[src/rtl/fetch_pkg.sv]
// Shared definitions for the instruction fetch stage: reserved control
// opcodes, FSM state encoding, default widths and instruction field layout.
package fetch_pkg;

  // Default geometry: 16-entry store of 12-bit words {opcode, operand_a, operand_b}
  localparam int PC_W_DEF   = 4;
  localparam int DATA_W_DEF = 4;
  localparam int INSTR_W    = 3 * DATA_W_DEF;

  // Field positions in units of DATA_W; the field's lsb is index * DATA_W
  localparam int FIELD_OPC = 2;
  localparam int FIELD_OPA = 1;
  localparam int FIELD_OPB = 0;

  // Control opcodes resolved inside fetch; execute never sees these values
  localparam logic [3:0] OP_HALT = 4'hE;
  localparam logic [3:0] OP_JMP  = 4'hF;

  typedef enum logic [1:0] {
    ST_IDLE  = 2'd0,
    ST_FETCH = 2'd1,
    ST_ISSUE = 2'd2,
    ST_HALT  = 2'd3
  } fetch_state_e;

  // Low bit of a field inside an instruction word built from data_w-wide fields
  function automatic int field_lsb(input int field, input int data_w);
    return field * data_w;
  endfunction

endpackage

[src/rtl/instruction_fetch_if.sv]
// Issue bus between the fetch stage (master) and the execute stage (slave).
// Carries the decoded fields, the address they came from and a valid/ready pair.
interface instruction_fetch_if #(
  parameter int PC_W   = 4,
  parameter int DATA_W = 4
);

  logic [DATA_W-1:0] opcode;
  logic [DATA_W-1:0] operand_a;
  logic [DATA_W-1:0] operand_b;
  logic [PC_W-1:0]   pc;
  logic              instr_valid;
  logic              instr_ready;

  // Fetch side: drives the instruction, observes acceptance
  modport master (
    output opcode,
    output operand_a,
    output operand_b,
    output pc,
    output instr_valid,
    input  instr_ready
  );

  // Execute side: consumes the instruction, drives acceptance
  modport slave (
    input  opcode,
    input  operand_a,
    input  operand_b,
    input  pc,
    input  instr_valid,
    output instr_ready
  );

endinterface

[src/rtl/program_rom.sv]
// Program store: 2**ADDR_W words, one synchronous write port and one
// synchronous read port. The read register doubles as the instruction register.
module program_rom #(
  parameter int ADDR_W = 4,
  parameter int WORD_W = 12
) (
  input  logic              clk,
  input  logic              we,
  input  logic [ADDR_W-1:0] waddr,
  input  logic [WORD_W-1:0] wdata,
  input  logic              re,
  input  logic [ADDR_W-1:0] raddr,
  output logic [WORD_W-1:0] rdata
);

  logic [WORD_W-1:0] mem [2**ADDR_W];

  // Write port and registered read port
  // NOTE: the array and read register take no reset, so the program survives
  // a reset and the store maps onto plain RAM without per-bit clear logic.
  always_ff @(posedge clk) begin
    if (we) begin
      mem[waddr] <= wdata;
    end
    if (re) begin
      rdata <= mem[raddr];
    end
  end

endmodule

[src/rtl/instruction_fetch.sv]
// Instruction fetch stage of the 4-bit processor. Walks the program store with
// a program counter, resolves JMP and HALT locally and hands every other word
// to execute over a valid/ready handshake.
// Optional build macro: FETCH_PREFETCH_EN -- on an accepted issue the next
// word is read in the same cycle so instructions can issue back to back.
module instruction_fetch
  import fetch_pkg::*;
#(
  parameter int PC_W   = PC_W_DEF,
  parameter int DATA_W = DATA_W_DEF
) (
  input  logic                  clk,
  input  logic                  reset,
  input  logic                  start,
  input  logic                  prog_we,
  input  logic [PC_W-1:0]       prog_addr,
  input  logic [3*DATA_W-1:0]   prog_data,
  instruction_fetch_if.master   issue,
  output logic                  busy,
  output logic                  halted
);

  localparam int IW      = 3 * DATA_W;
  localparam int OPC_LSB = field_lsb(FIELD_OPC, DATA_W);
  localparam int OPA_LSB = field_lsb(FIELD_OPA, DATA_W);
  localparam int OPB_LSB = field_lsb(FIELD_OPB, DATA_W);

  localparam logic [1:0] IDLE  = ST_IDLE;
  localparam logic [1:0] FETCH = ST_FETCH;
  localparam logic [1:0] ISSUE = ST_ISSUE;
  localparam logic [1:0] HALT  = ST_HALT;

  logic [1:0]        state, state_nx;
  logic [PC_W-1:0]   pc_q, pc_nx, pc_inc;
  logic              ir_ok;        // instruction register holds a fetched word
  logic              rd_en;
  logic [PC_W-1:0]   rd_addr;
  logic              wr_en;
  logic [IW-1:0]     ir;
  logic [DATA_W-1:0] ir_opc, ir_opa, ir_opb;
  logic              is_halt, is_jmp, is_ctrl;
  logic              accept;

  // Program writes are only honoured while the processor is stopped
  assign wr_en = prog_we && ((state == IDLE) || (state == HALT));

  program_rom #(
    .ADDR_W (PC_W),
    .WORD_W (IW)
  ) u_rom (
    .clk   (clk),
    .we    (wr_en),
    .waddr (prog_addr),
    .wdata (prog_data),
    .re    (rd_en),
    .raddr (rd_addr),
    .rdata (ir)
  );

  // Instruction register field split and control-opcode decode
  assign ir_opc  = ir[OPC_LSB +: DATA_W];
  assign ir_opa  = ir[OPA_LSB +: DATA_W];
  assign ir_opb  = ir[OPB_LSB +: DATA_W];
  assign is_halt = ir_ok && (ir_opc == DATA_W'(OP_HALT));
  assign is_jmp  = ir_ok && (ir_opc == DATA_W'(OP_JMP));
  assign is_ctrl = is_halt || is_jmp;
  assign pc_inc  = pc_q + PC_W'(1);

  // Issue bus: valid is a pure decode of state and the registered opcode;
  // control words and never-fetched contents show as zero fields
  assign issue.instr_valid = (state == ISSUE) && !is_ctrl;
  assign issue.opcode      = (ir_ok && !is_ctrl) ? ir_opc : '0;
  assign issue.operand_a   = (ir_ok && !is_ctrl) ? ir_opa : '0;
  assign issue.operand_b   = (ir_ok && !is_ctrl) ? ir_opb : '0;
  assign issue.pc          = pc_q;
  assign accept            = issue.instr_valid && issue.instr_ready;

  assign busy   = (state == FETCH) || (state == ISSUE);
  assign halted = (state == HALT);

  // Next-state, next-pc and store read request
  // NOTE: every output of this block gets a default first, so no path leaves
  // a signal unassigned and no latch is inferred.
  always_comb begin
    state_nx = state;
    pc_nx    = pc_q;
    rd_en    = 1'b0;
    rd_addr  = pc_q;
    case (state)
      IDLE, HALT: begin
        if (start) begin
          state_nx = FETCH;
          pc_nx    = '0;
        end
      end
      FETCH: begin
        rd_en    = 1'b1;
        state_nx = ISSUE;
      end
      ISSUE: begin
        if (is_halt) begin
          state_nx = HALT;
        end else if (is_jmp) begin
          pc_nx    = PC_W'(ir_opb);
          state_nx = FETCH;
        end else if (accept) begin
          pc_nx = pc_inc;
`ifdef FETCH_PREFETCH_EN
          rd_en    = 1'b1;
          rd_addr  = pc_inc;
          state_nx = ISSUE;
`else
          state_nx = FETCH;
`endif
        end
      end
      default: state_nx = IDLE;
    endcase
  end

  // State, program counter and instruction-register-valid flag
  // NOTE: sequential state is updated with non-blocking assignments so every
  // register samples pre-edge values regardless of block ordering.
  always_ff @(posedge clk or posedge reset) begin
    if (reset) begin
      state <= IDLE;
      pc_q  <= '0;
      ir_ok <= 1'b0;
    end else begin
      state <= state_nx;
      pc_q  <= pc_nx;
      if (rd_en) begin
        ir_ok <= 1'b1;
      end
    end
  end

endmodule

[src/flat_wrapper.sv]
// flat-port wrapper written by rule: the top's interface ports become plain ports
module instruction_fetch_flat import fetch_pkg::*;
#(
  parameter int PC_W   = PC_W_DEF,
  parameter int DATA_W = DATA_W_DEF
)
  (clk, reset, start, prog_we, prog_addr, prog_data, busy, halted, issue_opcode, issue_operand_a, issue_operand_b, issue_pc, issue_instr_valid, issue_instr_ready);
  instruction_fetch_if #(.PC_W(PC_W), .DATA_W(DATA_W)) issue_i ();
  input  logic clk;
  input  logic reset;
  input  logic start;
  input  logic prog_we;
  input  logic [PC_W-1:0] prog_addr;
  input  logic [3*DATA_W-1:0] prog_data;
  output logic busy;
  output logic halted;
  output wire logic [$bits(issue_i.opcode)-1:0] issue_opcode;
  output wire logic [$bits(issue_i.operand_a)-1:0] issue_operand_a;
  output wire logic [$bits(issue_i.operand_b)-1:0] issue_operand_b;
  output wire logic [$bits(issue_i.pc)-1:0] issue_pc;
  output wire logic [$bits(issue_i.instr_valid)-1:0] issue_instr_valid;
  input wire logic [$bits(issue_i.instr_ready)-1:0] issue_instr_ready;
  assign issue_opcode = issue_i.opcode;
  assign issue_operand_a = issue_i.operand_a;
  assign issue_operand_b = issue_i.operand_b;
  assign issue_pc = issue_i.pc;
  assign issue_instr_valid = issue_i.instr_valid;
  assign issue_i.instr_ready = issue_instr_ready;
  instruction_fetch #(.PC_W(PC_W), .DATA_W(DATA_W)) u_core (.clk(clk), .reset(reset), .start(start), .prog_we(prog_we), .prog_addr(prog_addr), .prog_data(prog_data), .issue(issue_i), .busy(busy), .halted(halted));
endmodule
[config.mk]
export PLATFORM = ihp-sg13g2
export DESIGN_NAME = instruction_fetch_flat
export DESIGN_NICKNAME = d
export VERILOG_FILES = /design/src/rtl/fetch_pkg.sv /design/src/rtl/instruction_fetch_if.sv /design/src/rtl/program_rom.sv /design/src/rtl/instruction_fetch.sv /design/src/flat_wrapper.sv
export SDC_FILE = /design/constraint.sdc
export NUM_CORES = 1
export LEC_CHECK = 0
export ABC_AREA = 1
export BUFFER_PORTS_ARGS = -buffer_cell sg13g2_buf_2
export CAP_MARGIN = 20
export CORE_MARGIN = 30
export CORE_UTILIZATION = 30
export DETAILED_ROUTE_END_ITERATION = 16
export PLACE_DENSITY = 0.54
export SYNTH_ARGS = -nofsm -noshare
export SYNTH_HDL_FRONTEND = slang
export SYNTH_HIERARCHICAL = 1
export SYNTH_SLANG_ARGS = --single-unit
[constraint.sdc]
create_clock -name clk -period 1.6 [get_ports clk]
set_clock_uncertainty 0.05 [all_clocks]
set_input_delay 0.32 -clock clk [delete_from_list [all_inputs] [get_ports clk]]
set_output_delay 0.32 -clock clk [all_outputs]
set_load 0.01 [all_outputs]
# Yosys cells after proc, flatten, opt, wreduce, memory -nomap -nowiden
# Memory sizes are Yosys's and may differ from the RTL's. A register that Yosys moved wholly into a read port is not among the register bits.
# Index checks and enable logic that the tools add are counted.
[word_totals]
regBits = 7
latchBits = 0
mem_bits_rw = 192
rom_bits = 0
input_bits = 21
word_cells = 45
n_memories = 1
[mem_list]
columns = ["name", "words", "word_bits", "rd", "rd_clocked_by_memory_dff", "wr", "line", "text"]
rows = [
  ["u_core.u_rom.mem", 16, 12, 1, 1, 1, "program_rom.sv:16", "logic [WORD_W-1:0] mem [2**ADDR_W];"],
]
[op_classes]
addsub = 1
n_mul = 0
n_div = 0
order_cmp = 0
eq_ne = 9
shift = 0
muxes = 16
n_bitwise = 0
reduce_logical = 15
[op_table]
columns = ["operator", "count"]
rows = [
  ["4-bit 2-to-1 mux", 7],
  ["4-bit == test, second input constant", 2],
  ["2-bit 2-to-1 mux", 4],
  ["4-bit case mux with 2 select lines", 1],
  ["1-bit logical AND", 6],
  ["2-bit case mux with 3 select lines", 1],
  ["4-bit by 1-bit adder with 4-bit output, second input constant", 1],
  ["2-bit == test, second input constant", 2],
  ["2-bit != test, second input constant", 2],
  ["4-bit by 1-bit != test with 1-bit output, second input constant", 1],
  ["4-bit AND reduction", 1],
  ["1-bit logical OR", 3],
  ["1-bit 2-to-1 mux", 3],
  ["3-bit by 1-bit != test with 1-bit output, second input constant", 1],
  ["2-bit by 1-bit == test with 1-bit output, second input constant", 1],
  ["2-bit logical NOT", 1],
  ["2-bit AND reduction", 1],
  ["2-bit nonzero test", 1],
  ["2-bit OR reduction", 1],
  ["1-bit logical NOT", 1],
]

# Logic depth before layout (Yosys ltp)
# Gate-level depths: netlist of run 1.
[depth]
word_depth = 10
ltp_mapped = 11
mapped_depth_nobuf = 9

# Modules after synthesis
# The synthesis of run 1 kept the hierarchy.
[modules_own_cells]
columns = ["module", "instances", "cells_each", "area_per_inst_um2", "seq_area_each_um2"]
rows = [
  ["program_rom", 1, 1218, 18604.9, 9993.7],
  ["instruction_fetch", 1, 88, 1037.8, 342.9],
]

# Worst setup path before layout of run 1
# OpenSTA, ideal clock, no wires.
[synth_timing]
path_kind = "flip-flop to flip-flop"
start = "reg u_core.state[0]"
end = "mem u_core.u_rom.mem[10][11]"
setup_ps = 128
arrival_time_ps = 1102
required_ps = 1422
slack_ps = 319
stages_incl_launch_ff = 10
period_less_slack_ps = 1281
cell_sequence = "dfrbpq_1 inv_2 nand2_2 nand2_1 nor2b_1 inv_4 nor3_2 nand2_2 buf_8 o21ai_1"
[synth_via]
elab_chain_len = 5
[synth_lines]
columns = ["item", "line", "text"]
rows = [
  ["from (decl)", "instruction_fetch.sv:33", "logic [1:0] state, state_nx;"],
  ["from (signal assigned)", "instruction_fetch.sv:130", "state <= state_nx;"],
  ["2-bit == test or 2-bit logical NOT (tied branches)", "instruction_fetch.sv:45", "assign wr_en = prog_we && ((state == IDLE) || (state == HALT));"],
  ["1-bit logical OR *", "instruction_fetch.sv:45", ""],
  ["1-bit logical AND *", "instruction_fetch.sv:45", ""],
  ["via u_core.wr_en", "instruction_fetch.sv:38", "logic wr_en;"],
  ["1-bit 2-to-1 mux *", "program_rom.sv:22", "if (we) begin"],
  ["1-bit 2-to-1 mux (not written as such) *", "program_rom.sv:23", "mem[waddr] <= wdata;"],
  ["to (decl)", "program_rom.sv:16", ""],
]
# Mark *: on every way through the listed nets, which the timed path passes. The rest lies on a longest branch.

# Final worst setup path of run 1
[layout_timing]
start = "reg u_core.state[1]"
end = "mem u_core.u_rom.mem[1][2]"
# The elaborated chain is that of the path after synthesis.

==> results of run 1 <==
## final cells by class
cell class                 count  area [um2]
fill                        4277       41500
clock buffer                  34        1430
sequential                   211       10300
tie                          204        1480
inverter                      83         477
multi-input combinational    922        7630
timing repair buffer         197        1830
## tightest hold or removal path: stages
cell and delay [ns]:
buf_2 0.06, nand2_1 0.04, o21ai_1 0.04
## timing repair
item                                    in CTS  in global routing
setup buffers                                5                  1
pin swaps                                    3                  1
gates resized for setup                      2                  4
hold buffers                                 0                  0
endpoints found under the hold margin        0                  0
endpoints found under the setup margin      32                 61
## cell usage after synthesis (3+ instances only)
cell,instances
a21oi_1,34
buf_1,17
buf_2,22
buf_4,34
buf_8,16
dfrbpq_1,211
inv_1,75
inv_2,5
inv_4,3
nand2_1,456
nand2_2,35
nand2b_1,28
nand3_1,111
nand3b_1,8
nor2_1,36
nor2_2,6
nor2b_1,15
nor2b_2,3
o21ai_1,180
## logic make-up (layout without fill, tap and decap cells)
logic type / after synthesis / after routing / synth area share (%)
AND/OR/NAND/NOR: 705 / 705 / 28.7
other: 1 / 204 / 0.0369
XOR/XNOR: 2 / 2 / 0.148
buffers and inverters: 172 / 314 / 8.51
flip-flops: 211 / 211 / 52.6
AO/OA/AOI/OAI: 215 / 215 / 9.96
## flip-flops by register name, summed over array words and instances, names as in the netlist
register,count
u_core/issue.pc,4
u_core/ir_ok,1
u_core/u_rom/rdata,12
u_core/u_rom/mem,192
u_core/state,2
## stage by stage
stage	TNS (ns)	setup slack [ns]
floorplan	0	0.319
global placement	0	0.00944
detailed placement	-0.00813	-0.00610
CTS	0	0.0438
global route	0	0.0135
finish	0	0.185
## worst max path at each step
stage          slack, ns               start                  endpoint
2_1_floorplan       0.32     u_core/state[0]  u_core/u_rom/mem[10][11]
3_3_place_gp       0.009     u_core/state[1]  u_core/u_rom/mem[13][11]
3_5_place_dp      -0.006     u_core/state[1]  u_core/u_rom/mem[13][11]
4_1_cts             0.04  u_core/issue.pc[2]               issue_pc[2]
5_1_grt             0.01     u_core/state[1]   u_core/u_rom/mem[9][11]
6_report            0.18     u_core/state[1]    u_core/u_rom/mem[1][2]
## routing by layer
metal	vias to the layer above	global-route usage, %	part of all wire (%)
Metal1	4821	-	-
Metal2	3855	12.9	54
Metal3	95	8.61	44
Metal4	0	0.0601	1.9
Metal5	-	0	0
## power breakdown
| group | switching (uW) | internal, uW |
|---|---|---|
| clock | 1580 | 2850 |
| combinational | 2470 | 1800 |
| sequential | 698 | 10100 |
| total | 4750 | 14800 |
==> metrics.md, run 1 <==
| Metric | Value |
|---|---|
| Core Util, Final | `a little over a third` |
| Non-Filler Cell Area, Final | `approximately 0.023 mm2` |
| TritonCTS clock tree | `done` |
| CTS max path bufs | `3` |
| Worst r2r dst | `u_core/u_rom/mem[1][2]` |
| Reg-to-Reg Start | `u_core/state[1]` |
| Tapcell count | `0` |
| Starting Density | `30.4%` |
| Top cell type's share of synthesized area | `52.6%` |
| Final wirelength | `40300 um` |
| RSZ-0062 raised after global routing | `no` |
| Setup CP Type | `flop to flop` |
| Via count | `8771` |
| Dpl hpwl | `around 31000 um` |
| Post-synth top area cell | `dfrbpq_1` |
| LEAKAGE | `2.68 uW` |
| Routed len/inst | `24.4 um` |
| CP max stage cell | `dfrbpq_1` |
| Max Fclk | `between 700 and 800 MHz` |
| Clock Latency Late Sink | `0.31 ns` |
| Clock sinks | `between 200 and 250` |
| R2R Setup Slk | `0.18 ns` |
| Period utilization | `88.5%` |
| WP buf/inv | `4` |
| WL Metal2 | `21700 um` |
| Initial antenna violation count | `0` |
| Number of cells on the critical path | `10` |
| CP Cell Sequence | `inv_1, nand2_2, nand2_2, nor2b_2, nand3_1, buf_1, nand2b_1, buf_4, buf_2, o21ai_1` |
| Crit-path most repeated cell | `nand2_2` |
| Share of layout cells above drive strength 1 | `between 10% and 20%` |
| Hold Vio Cnt, Final | `0` |
| Hold path depth | `3` |
| Cells on worst reg2reg path | `10` |
| CP Data Arrival Time | `1.53 ns` |
| Register area share after synthesis | `52.6%` |
| # port buffers | `39` |
| Delay-heaviest family, CP | `simple AND/OR/NAND/NOR gates` |
| Synthesis Warnings | `5` |
| Synth Instances | `1306` |
| Worst Tran Pin Value | `0.278 ns` |
| Vias in the first global route | `between 9k and 10k` |
| DIE WIDTH | `316 um` |
| Synth area leaders | `dfrbpq_1 (53%), nand2_1 (17%), o21ai_1 (8.3%)` |
| CORE AREA | `0.0647 mm2` |
| Total power draw | `19600 uW` |
| Most common cell after layout, fill and taps aside | `nand2_1` |
| Setup crit start kind | `flop` |
| Nets | `1672` |
| Slew Limit Fails | `0` |
| Antenna viol nets, final | `0` |
| Cell area after synthesis | `~0.020 mm2` |
| Max-fanout violation count | `0` |
| Most frequent cells in the layout | `nand2_1 (455), dfrbpq_1 (210), tiehi (204), o21ai_1 (180), nand3_1 (111)` |
| Pwr/cell area | `~840 mW/mm2` |
| DRC viols | `0` |
| Die area | `0.0998 mm2` |
| Vias per cell | `5.31` |
| Slew HR | `88.9%` |
| Placed Instances | `1611` |
| Max-cap violations | `0` |
| Setup crit end kind | `flop` |
| Final min period | `1.42 ns` |
| Ant diodes | `0` |
| Worst hold slack | `0.144 ns` |
| Distinct cell type count after synthesis | `28` |
| Clock transition at path regs | `0.03 ns` |
| WL Metal4 | `a little under 800 um` |
| Clk root buf | `buf_8` |
| Placed Area | `0.0217 mm2` |
| Gpl congestion | `0.464` |
| Hold wc startpoint | `prog_data[5]` |
| Worst min-delay path category | `input pin to flop` |
| GRT Total Usage | `5.30%` |
| Hold worst-path end | `u_core/u_rom/mem[5][5]` |
| Post-synthesis register bit count | `211` |
| Total iterations of the first detailed-routing run | `4` |
| Chip Height | `316 um` |
| Max IR drop VDD | `~26000 uV` |
| Area growth, synth to finish | `18.1%` |
| DR WL Metal3 | `17800 um` |
| CP peak stage delay | `about 0.20 ns` |
| First-pass GRT wire length | `61600 um` |
| Critical Path Fanout Max | `8` |
| Cts bufs inserted | `32` |
| Syn avg cell area | `15.0 um2` |
| Largest net degree at the start of global routing | `9` |
| Fin cells | `1651` |
| Final setup vio count | `0` |
| DRC marker count from the first detailed-route iteration | `317` |
| H-tree depth | `2` |
| I/O Pins | `40` |
| Most used DFF post-synth | `dfrbpq_1` |
| Row count | `67` |
| Status | `finished clean` |
| GR Overflow Total | `0` |
| Data required time of the critical path | `1.72 ns` |
(Power assumes the default switching activity.)
==> inputs of run 2 (changes only) <==
--- a/config.mk
+++ b/config.mk
@@ -6,12 +6,11 @@
 export NUM_CORES = 1
 export LEC_CHECK = 0
 export ABC_AREA = 1
-export BUFFER_PORTS_ARGS = -buffer_cell sg13g2_buf_2
+export BUFFER_PORTS_ARGS = -buffer_cell sg13g2_buf_4
 export CAP_MARGIN = 20
-export CORE_MARGIN = 30
 export CORE_UTILIZATION = 30
 export DETAILED_ROUTE_END_ITERATION = 16
-export PLACE_DENSITY = 0.54
+export PLACE_DENSITY = 0.44
 export SYNTH_ARGS = -nofsm -noshare
 export SYNTH_HDL_FRONTEND = slang
 export SYNTH_HIERARCHICAL = 1
==> run 2 against run 1 <==
  * Combinational power up 3%
  * Critical path depth up 1
  * Power up 0.89%
  * Via count up 1.1%
  * Non-clock buffer count up 26
  * Die area down 15%
  * Cell area up 2.5%
  * Utilization up 0.89 points
  * Final cell count up 1.6%
  * Setup slack worse by 0.032 ns
  * Critical path type unchanged
==> metrics.md, run 2 (synthesis gave the netlist of run 1 again) <==
| Metric | Value |
|---|---|
| Setup crit end kind | `flop` |
| Most frequent cells in the layout | `nand2_1 (453), dfrbpq_1 (211), tiehi (204), o21ai_1 (180), nand3_1 (111)` |
| Period utilization | `90.5% (+2.0 points)` |
| Register bank with the most flops | `u_core/u_rom/mem` |
| Largest net degree at the start of global routing | `9 (unchanged)` |
| Row count | `67 (unchanged)` |
| Starting Density | `30.4% (unchanged)` |
| DRC marker count from the first detailed-route iteration | `355 (+12%)` |
| Worst min-delay path category | `input pin to flop` |
| Max IR drop VDD | `19900 uV (-25%)` |
| Dpl hpwl | `33800 um (+8.5%)` |
| DRC viols | `0 (unchanged)` |
| CP Data Arrival Time | `1.57 ns (+0.04 ns)` |
| Die area | `0.0846 mm2 (-15%)` |
| Max-cap violations | `0 (unchanged)` |
| Setup crit start kind | `flop` |
| DR WL Metal3 | `19600 um (+10%)` |
| Final wirelength | `43600 um (+8.2%)` |
| Final setup vio count | `0 (unchanged)` |
| Hold Vio Cnt, Final | `0 (unchanged)` |
| RSZ-0062 raised after global routing | `no` |
| Worst hold slack | `0.131 ns (-0.0135 ns)` |
| Clk root buf | `buf_8` |
| Cts bufs inserted | `32 (unchanged)` |
| Clock Latency Late Sink | `0.31 ns (about the same)` |
| Nets | `1698 (+1.6%)` |
| CP peak stage delay | `0.20 ns (about the same)` |
| CTS max path bufs | `3 (unchanged)` |
| Critical Path Fanout Max | `8 (unchanged)` |
| DIE WIDTH | `291 um (-7.9%)` |
| Gpl congestion | `0.438 (-5.6%)` |
| Worst Tran Pin Value | `0.256 ns (-0.0215 ns)` |
| Max-fanout violation count | `0 (unchanged)` |
| Non-Filler Cell Area, Final | `0.0238 mm2 (+2.5%)` |
| WL Metal4 | `341 um (-56%)` |
| Chip Height | `291 um (-7.9%)` |
| Total iterations of the first detailed-routing run | `4 (unchanged)` |
| First-pass GRT wire length | `65500 um (+6.3%)` |
| Max reg flops | `192 (unchanged)` |
| Total power draw | `19700 uW (+0.89%)` |
| Final min period | `1.45 ns (+0.0319 ns)` |
| Antenna viol nets, final | `0 (unchanged)` |
| Setup CP Type | `flop to flop` |
| Pwr/cell area | `830 mW/mm2 (-1.5%)` |
| CP max stage cell | `dfrbpq_1` |
| Core Util, Final | `36.8% (+0.89 points)` |
| TritonCTS clock tree | `done` |
| Vias in the first global route | `9270 (+2.7%)` |
| GRT Total Usage | `6.72% (+1.4 points)` |
| Fillers | `4303 (+0.61%)` |
| Initial antenna violation count | `0 (unchanged)` |
| Slew Limit Fails | `0 (unchanged)` |
| Routed len/inst | `26.0 um (+6.5%)` |
| WL Metal2 | `23600 um (+8.8%)` |
| Via count | `8871 (+1.1%)` |
| Share of layout cells above drive strength 1 | `12.9% (+1.2 points)` |
| Clock sinks | `211 (unchanged)` |
| GR Overflow Total | `0 (unchanged)` |
| Slew HR | `89.8% (+0.86 points)` |
| I/O Pins | `40 (unchanged)` |
| Ant diodes | `0 (unchanged)` |
| LEAKAGE | `2.65 uW (-1.3%)` |
| Status | `finished clean` |
| Tapcell count | `0 (unchanged)` |
| # port buffers | `39 (unchanged)` |
| CTS Hold Bufs | `0 (unchanged)` |
| Data required time of the critical path | `1.73 ns (about the same)` |
| Placed Area | `0.0223 mm2 (+2.7%)` |
| Area growth, synth to finish | `21.0%` |
| Vias per cell | `5.29 (-0.43%)` |
| CP Cell Sequence | `inv_1, nand2_2, nand2_2, nor2b_1, buf_2, nand3_1, buf_2, nand2b_2, buf_4, buf_4, o21ai_1` |
| CORE AREA | `0.0647 mm2 (unchanged)` |
| Clock transition at path regs | `0.03 ns (about the same)` |
| H-tree depth | `2 (unchanged)` |
| Max Fclk | `691 MHz (-2.2%)` |
| Most common cell after layout, fill and taps aside | `nand2_1` |
run 2: timing repair:
item,4_1_cts,5_1_grt
resized for setup,3,10
pin swaps,2,4
setup endpoints to repair,23,119
setup buffers,1,1
run 2: layout make-up:
class / instances / area (um2) / share of cell area [%]
clock buffers: 34 / 1430 / 6.03
flip-flops and latches: 211 / 10300 / 43.5
multi-input cells: 922 / 7650 / 32.2
tie cells: 204 / 1480 / 6.23
repair buffers: 223 / 2400 / 10.1
inverters: 83 / 477 / 2.01
run 2: power by group:
part	internal (uW)	switching, uW
clock network	2850	1610
registers	10100	706
logic	1860	2550
run 2: worst max-delay path: cells and delay by family, from the launching register on:
| family | cells | cell delay (ns) |
|---|---|---|
| buf+inv | 5 | 0.51 |
| flops | 1 | 0.20 |
| compound gates | 1 | 0.09 |
| simple gates | 5 | 0.46 |
run 2: final timing paths:
path,startpoint,endpoint,slack (ns),depth (start not counted)
min in group asynchronous,reset,u_core/state[1],0.35,2
min,prog_data[5],u_core/u_rom/mem[5][5],0.13,3
max,u_core/state[1],u_core/u_rom/mem[1][10],0.15,11
max reg2reg,u_core/state[1],u_core/u_rom/mem[1][10],0.15,11
min reg2reg,u_core/u_rom/mem[1][7],u_core/u_rom/mem[1][7],0.24,2
max in group asynchronous,reset,u_core/issue.pc[2],1.13,2
run 2: stage by stage:
step / worst slack, ns / instances / setup TNS [ns]
2_1_floorplan: 0.319 / 1509 / 0
3_3_place_gp: -0.0421 / 1640 / -0.252
3_5_place_dp: -0.122 / 1641 / -0.441
4_1_cts: 0.0304 / 1676 / 0
5_1_grt: 0.00661 / 1677 / 0
6_report: 0.153 / 1677 / 0
run 2: metal layers:
metal | part of all wire (%) | vias up | global-route usage, %
Metal1 | - | 4872 | -
Metal2 | 54 | 3950 | 16.3
Metal3 | 45 | 49 | 11.1
Metal4 | 0.78 | 0 | 0
Metal5 | 0 | - | 0
